`src/rtl/if_fetch_stage.sv`:
```
// Instruction-fetch stage: owns the PC, runs the imem req/ready + rvalid handshake,
// and presents if_pc/if_inst/if_valid to IF/ID with stall hold and EX redirect flush.
module if_fetch_stage #(
  parameter logic [31:0] RESET_PC = 32'h0000_0000,
  parameter logic [31:0] NOP_INST = 32'h0000_0013
) (
  input  logic        clk,
  input  logic        rst,
  output logic        imem_req,
  output logic [31:0] imem_addr,
  input  logic        imem_ready,
  input  logic        imem_rvalid,
  input  logic [31:0] imem_rdata,
  input  logic        redirect_valid,
  input  logic [31:0] redirect_pc,
  input  logic        stall,
  output logic [31:0] if_pc,
  output logic [31:0] if_inst,
  output logic        if_valid
);

  typedef enum logic [2:0] {
    S_IDLE,
    S_REQ,
    S_WAIT,
    S_HOLD,
    S_DROP
  } state_e;

  state_e      state_q, state_d;
  logic [31:0] pc_q, pc_d;
  logic [31:0] out_pc_q, out_pc_d;
  logic [31:0] out_inst_q, out_inst_d;
  logic        out_vld_q, out_vld_d;
  logic [31:0] skid_pc_q, skid_pc_d;
  logic [31:0] skid_inst_q, skid_inst_d;

  always_ff @(posedge clk or posedge rst) begin
    if (rst) begin
      state_q     <= S_IDLE;
      pc_q        <= RESET_PC;
      out_pc_q    <= 32'h0;
      out_inst_q  <= NOP_INST;
      out_vld_q   <= 1'b0;
      skid_pc_q   <= 32'h0;
      skid_inst_q <= NOP_INST;
    end else begin
      state_q     <= state_d;
      pc_q        <= pc_d;
      out_pc_q    <= out_pc_d;
      out_inst_q  <= out_inst_d;
      out_vld_q   <= out_vld_d;
      skid_pc_q   <= skid_pc_d;
      skid_inst_q <= skid_inst_d;
    end
  end

  always_comb begin
    state_d     = state_q;
    pc_d        = pc_q;
    out_pc_d    = out_pc_q;
    out_inst_d  = out_inst_q;
    out_vld_d   = out_vld_q;
    skid_pc_d   = skid_pc_q;
    skid_inst_d = skid_inst_q;

    // Consumed output retires to a bubble unless something loads below.
    if (out_vld_q && !stall) begin
      out_vld_d  = 1'b0;
      out_inst_d = NOP_INST;
    end

    unique case (state_q)
      S_IDLE: state_d = S_REQ;
      S_REQ: begin
        if (imem_ready) state_d = S_WAIT;
      end
      S_WAIT: begin
        if (imem_rvalid) begin
          pc_d    = pc_q + 32'd4;
          state_d = S_REQ;
          if (!out_vld_q || !stall) begin
            out_pc_d   = pc_q;
            out_inst_d = imem_rdata;
            out_vld_d  = 1'b1;
          end else begin
            skid_pc_d   = pc_q;
            skid_inst_d = imem_rdata;
            state_d     = S_HOLD;
          end
        end
      end
      S_HOLD: begin
        if (!stall) begin
          out_pc_d   = skid_pc_q;
          out_inst_d = skid_inst_q;
          out_vld_d  = 1'b1;
          state_d    = S_REQ;
        end
      end
      S_DROP: begin
        if (imem_rvalid) state_d = S_REQ;
      end
      default: state_d = S_IDLE;
    endcase

    // Redirect flushes everything; an in-flight fetch must still be drained.
    if (redirect_valid && state_q != S_IDLE) begin
      pc_d       = redirect_pc & ~32'h3;
      out_vld_d  = 1'b0;
      out_inst_d = NOP_INST;
      unique case (state_q)
        S_WAIT:  state_d = imem_rvalid ? S_REQ : S_DROP;
        S_REQ:   state_d = imem_ready ? S_DROP : S_REQ;
        S_DROP:  state_d = imem_rvalid ? S_REQ : S_DROP;
        default: state_d = S_REQ;
      endcase
    end
  end

  assign imem_req  = (state_q == S_REQ);
  assign imem_addr = pc_q;
  assign if_pc     = out_pc_q;
  assign if_inst   = out_inst_q;
  assign if_valid  = out_vld_q;

endmodule
```
`config.mk`:
```
export PLATFORM = ihp-sg13g2
export DESIGN_NAME = if_fetch_stage
export DESIGN_NICKNAME = d
export VERILOG_FILES = /design/src/rtl/if_fetch_stage.sv
export SDC_FILE = /design/constraint.sdc
export NUM_CORES = 1
export LEC_CHECK = 0
export BUFFER_PORTS_ARGS = -buffer_cell sg13g2_buf_2
export CAP_MARGIN = 20
export CORE_MARGIN = 18
export CORE_UTILIZATION = 55
export CTS_CLUSTER_DIAMETER = 100
export DETAILED_ROUTE_END_ITERATION = 6
export PLACE_DENSITY_LB_ADDON = 0.05
export SYNTH_ARGS = -nofsm -noshare
export SYNTH_HDL_FRONTEND = slang
export SYNTH_SLANG_ARGS = --single-unit
```
`constraint.sdc`:
```
create_clock -name clk -period 4.87 [get_ports clk]
set_clock_uncertainty 0.1 [all_clocks]
set_input_delay 0.974 -clock clk [delete_from_list [all_inputs] [get_ports clk]]
set_output_delay 0.974 -clock clk [all_outputs]
set_load 0.1 [all_outputs]
```
==> results.md, run 1 <==
* Tightest Hold Check Type: flip-flop to flip-flop
* Slowest CP cell: buf_1
* Crit end category: flip-flop
* TritonRoute pass-1 iters at 4
* Main flop type after synthesis: dfrbpq_1
* Initial antenna violation count at 0
* Register area share after synthesis at between 50% and 60%
* Cts repair resizes at 0
* Post-synth top area share at roughly three fifths
* Core area at between 20000 and 25000 um^2
* LEAKAGE at approximately 570 nW
* Drt wl/cell at around 31 um
* Initial Util at 56.6%
* Crit path largest cell delay at between 200 and 300 ps
* Max-fanout violation count at 1
* Startpoint types: primary input
* Iter 0 DRT Violations at between 200 and 300
* Yosys reg bits at roughly 160
* # Taps at 0
* Hold Crit Depth at 2
* Total congestion overflow at 0
* Multi-input logic area at slightly below 5000 um^2
* CTS tree: built
* Critical Path RT at 5020 ps
* CTS max path bufs at 3
* Clk Latency, worst-skew pair at 370 ps
* # hold bufs at CTS at 0
* Most common cell in the netlist: dfrbpq_1
* Register-to-Register Path Depth at 6
* CTS clk-pin slew, worst paths at 20 ps
* CTS Buf Count at roughly 50
* List of most frequent post-synthesis cells: 158 x dfrbpq_1, 118 x mux2_1, 65 x nand2_1, 36 x a21oi_1, 35 x o21ai_1
* Post-Syn Area at 13300 um^2
* Vias/cell at approximately 6.3
* Crit-path max FO at 8
* Num Clock Sinks at roughly 160
* Final wirelength at 26200 um
* Final setup vio count at 0
* Setup TNS Final at 0 ps
* Min Hold Slack at just under 200 ps
* Setup Fix Bufs, Post-CTS at 0
* Post-layout net count at roughly 930
* Top post-synthesis cells by area: dfrbpq_1 58%, mux2_1 16%, nand2_1 3.6%, a21oi_1 2.5%, a22oi_1 2.5%
* H-tree Lvls at 5
* Worst EP arrival at about 2600 ps
* Mapped Cells at around 630
* Ratio of cells with drive above 1 in the final layout at between 20 and 30%
* Final hold viol count at 0
* Area leader, netlist: dfrbpq_1
* Status: complete, but fails checks
* Tcrit/Tclk final at a little under 50%
* Worst-Margin Slew at about 430 ps
* Failing checks: fanout limit
* ANT cells at 0
* Unique cell type count in the Yosys netlist at 31
* Clock root buffer: buf_8
* GRT Total Usage at around a tenth
* Avg Inst Size Synth at roughly 21 um^2
* Routed via count at 5424
* Largest net degree at the start of global routing at 17
* Fmax achieved at 414 MHz
* Num ports at between 150 and 200
* GPL Wtd Cong at about 0.57
* Post-route ant nets at 0
* Pwr Density at 325 nW/um^2
* Period minus WS final at 2420 ps
* Crit-path cells: buf_2, nand2b_1, nor2_2, and2_1, buf_1, buf_1, buf_1, mux2_1
* Filler Cell Count at 1064
* Type of the worst setup path: primary input to flip-flop
* First-pass GRT wire length at a little over 40000 um
* Die Footprint at 36600 um^2
* DIE WIDTH at about 190 um
* Port bufs at roughly 160
* Synth Warn # at 1
* Area Growth Syn to Fin at 22.6%
* DIE HEIGHT at approximately 190 um
* Worst vdd ir at 0.00521 V
* Slew Viols, Final at 0
* Max cap viols at 0
* # rows at 40
* Reg area at 7740 um^2
* Most repeated library cell on the critical path: buf_1
* Vias in the first global route at between 5000 and 6000
* Hpwl dp at about 20000 um
* Rel. slew slack at about 83%
* RSZ-0062 raised after global routing: no
* # DRC at 0
==> metal layers <==
layer	track usage (%)	vias up	routed length, um
Metal4	0.122	0	332
Metal2	24.3	2579	14300
Metal5	0	-	0
Metal3	15.3	67	11600
Metal1	-	2778	-
==> metrics by stage <==
stage / instances / utilization [%] / instance area, um^2 / power [mW] / worst slack [ps]
CTS: 858 / 69.4 / 16300 / 5.31 / 2450
finish: 858 / 69.4 / 16300 / 5.28 / 2450
floorplan: 631 / - / 13300 / 3.58 / 899
detailed placement: 807 / 62.9 / 14700 / 3.90 / 2060
global route: 858 / 69.4 / 16300 / 5.46 / 2360
global placement: 807 / 62.9 / 14700 / 3.88 / 2130
==> cell type report <==
type / count / area share (%)
Sequential cell: 158 / 47.6
Multi-Input combinational cell: 403 / 30.4
Timing Repair Buffer: 234 / 12.2
Clock buffer: 49 / 9.25
Inverter: 8 / 0.268
Tie cell: 4 / 0.179
Clock inverter: 2 / 0.0669
==> flip-flops by register name, indices dropped and copies added, names as in the netlist <==
name	cells
if_pc	30
skid_pc_q	30
state_q	3
if_valid	1
if_inst	32
skid_inst_q	32
imem_addr	30
==> power by group <==
group          internal (mW)  switching (mW)  total [mW]
sequential              2.16           0.180        2.34
clock                  0.974           0.426        1.40
combinational          0.416            1.12        1.53
==> layout by cell type (no fill, tap or decap), types with 6 or more instances in the layout <==
| cell | count |
|---|---|
| mux2_1 | 118 |
| xor2_1 | 18 |
| nand2b_1 | 9 |
| a21oi_1 | 36 |
| buf_16 | 16 |
| a22oi_1 | 30 |
| buf_1 | 73 |
| buf_2 | 161 |
| xnor2_1 | 12 |
| nand4_1 | 14 |
| nor2_1 | 12 |
| o21ai_1 | 35 |
| nand3_1 | 10 |
| inv_1 | 10 |
| buf_8 | 33 |
| nor3_1 | 6 |
| dfrbpq_1 | 158 |
| and2_1 | 7 |
| nand2_1 | 65 |
| nor2b_1 | 10 |
==> cells by family (layout without fill, tap and decap cells) <==
logic type / after synthesis / after routing / synth area share [%]
xor+xnor: 30 / 30 / 3.28
flops: 158 / 158 / 58.4
buf+inv: 66 / 293 / 4.32
other cells: 1 / 4 / 0.0547
simple gates: 148 / 148 / 9.80
mux: 120 / 120 / 16.4
compound gates: 105 / 105 / 7.73
==> worst paths after layout <==
path | slack, ps | end | start
worst max-delay path | 2450 | skid_inst_q[16]$_DFFE_PP0P_ | imem_rvalid
worst min-delay path | 190 | if_inst[15]$_DFF_PP0_ | if_inst[15]$_DFF_PP0_
worst max register to register | 2760 | if_pc[14]$_DFFE_PP0P_ | state_q[0]$_DFFE_PP0P_
worst min register to register | 190 | if_inst[15]$_DFF_PP0_ | if_inst[15]$_DFF_PP0_
max in group asynchronous | 2740 | skid_inst_q[6]$_DFFE_PP0P_ | rst
min in group asynchronous | 880 | imem_addr[6]$_DFFE_PP0P_ | rst
==> worst max-delay path, delay by kind of cell <==
family                 cells  cell delay (ps)
buffers and inverters      4              770
multiplexers               1              200
AND/OR/NAND/NOR            3              600
No activity file was read; power rests on OpenSTA's default activity.
==> run 2, diff against run 1 <==
Clock period 4.87 ns to 2.5 ns, I/O delays scaled along.
==> results.md, run 2 (synthesis results as in run 1) <==
* Largest net degree at the start of global routing at 17
* # DRC at 0
* DIE WIDTH at about 190 um
* Commonest non-fill, non-tap cell in the layout: buf_2
* Cells after DPL at 810
* Final Power at 10.3 mW
* Slew Viols, Final at 0
* # Taps at 0
* LEAKAGE at between 500 and 600 nW
* Hpwl dp at 19600 um
* Port bufs at around 160
* Area Growth Syn to Fin at 22.8%
* Num ports at around 170
* Max-fanout violation count at 1
* ANT cells at 0
* Crit-path max FO at 7
* Fin util at 69.5%
* Die Footprint at 36600 um^2
* First-pass GRT wire length at around 41000 um
* Crit end category: output port
* Initial antenna violation count at 0
* Period minus WS final at between 1500 and 2000 ps
* Post-layout net count at 931
* Final setup vio count at 0
* Register-to-Register Path Depth at 6
* Hold Crit Depth at 2
* Clk Latency, worst-skew pair at about 380 ps
* R2R Setup Slk at around 700 ps
* Worst-Margin Slew at 399 ps
* RSZ-0062 raised after global routing: no
* CTS max path bufs at 3
* Fin cells at 861
* Tcrit/Tclk final at between 70% and 80%
* CTS Buf Count at 49
* Pwr Density at between 600 and 700 nW/um^2
* Setup Fix Bufs, Post-CTS at 0
* DIE HEIGHT at between 150 and 200 um
* Clock root buffer: buf_8
* Final hold viol count at 0
* Ratio of cells with drive above 1 in the final layout at roughly a quarter
* Fmax achieved at about 530 MHz
* Critical Path RT at roughly 1900 ps
* Rel. slew slack at 84.1%
* Hold path endpoint: skid_inst_q[1]$_DFFE_PP1P_
* Iter 0 DRT Violations at between 300 and 400
* Total congestion overflow at 0
* # rows at 40
* Failing checks: fanout limit
* Min Hold Slack at 178 ps
* Cts repair resizes at 0
* Hold wc startpoint: imem_rdata[1]
* CTS clk-pin slew, worst paths at 30 ps
* R2R Path End: imem_addr[26]$_DFFE_PP0P_
* Worst EP arrival at 1300 ps
* Setup TNS Final at 0 ps
* Tightest Hold Check Type: primary input to flip-flop
* GRT Total Usage at about a tenth
* Initial Util at between 50% and 60%
* Worst vdd ir at between 0.008 and 0.009 V
* Type of the worst setup path: flip-flop to output port
* GPL Wtd Cong at approximately 0.55
* Vias in the first global route at around 5800
* Post-route ant nets at 0
* # hold bufs at CTS at 0
* TritonRoute pass-1 iters at 4
* R2R Path Start: imem_addr[2]$_DFFE_PP0P_
* Drt wl/cell at about 30 um
* Status: complete, but fails checks
* Startpoint types: flip-flop
* Most frequent cells in the layout: 166 x buf_2, 158 x dfrbpq_1, 118 x mux2_1, 71 x buf_1, 65 x nand2_1
* Final wirelength at roughly 26000 um
* Filler Cell Count at 1041
* Core area at about 23000 um^2
* CTS tree: built
* Num Clock Sinks at around 160
* H-tree Lvls at 5
* Max cap viols at 0
* Routed via count at ~5400
* Vias/cell at roughly 6.2
==> run 2: cell count changes in the layout (fill, tap and decap cells not counted) <==
cell | previous run | this run
buf_1 | 73 | 71
inv_2 | 0 | 1
buf_2 | 161 | 166
inv_1 | 10 | 9
==> run 2: worst max-delay path by stage <==
stage	startpoint	endpoint	slack [ps]	cells after the start
6_report	state_q[0]$_DFFE_PP0P_	imem_req	600	4
5_1_grt	imem_addr[2]$_DFFE_PP0P_	imem_addr[26]$_DFFE_PP0P_	480	6
4_1_cts	state_q[0]$_DFFE_PP0P_	imem_req	590	4
3_5_place_dp	imem_rvalid	skid_pc_q[11]$_DFFE_PP0P_	400	7
3_3_place_gp	imem_rvalid	skid_pc_q[11]$_DFFE_PP0P_	440	7
2_1_floorplan	rst	if_inst[0]$_DFF_PP1_	320	1
==> run 2: per-layer routing <==
metal	share of wire [%]	GRT usage, %	vias up	wire length, um
Metal1	-	-	2782	-
Metal2	55	24.7	2498	14200
Metal3	44	14.9	83	11500
Metal4	1.3	0	2	344
Metal5	0.0038	0	-	1
==> run 2: layout make-up <==
cell class,count,area (um^2),share of cell area (%)
clock inverters,2,10.9,0.0668
tie cells,4,29.0,0.178
repair buffers,237,2020,12.4
multi-input cells,403,4940,30.3
flip-flops and latches,158,7740,47.5
inverters,8,45.4,0.278
clock buffers,49,1500,9.23
==> run 2: critical path, stage by stage (launching register included) <==
cell and delay [ps]:
dfrbpq_1 220, buf_1 170, nor2b_1 150, nor2b_1 150, buf_2 250
==> run 2: per-stage QoR <==
stage / area (um^2) / setup WS, ps
3_3_place_gp: 14800 / 440
4_1_cts: 16300 / 590
2_1_floorplan: 13300 / 321
3_5_place_dp: 14800 / 403
6_report: 16300 / 595
5_1_grt: 16300 / 484
==> run 2: report_power, final <==
part / internal (mW) / switching, mW
Combinational: 0.813 / 2.18
Sequential: 4.22 / 0.344
Clock: 1.90 / 0.838
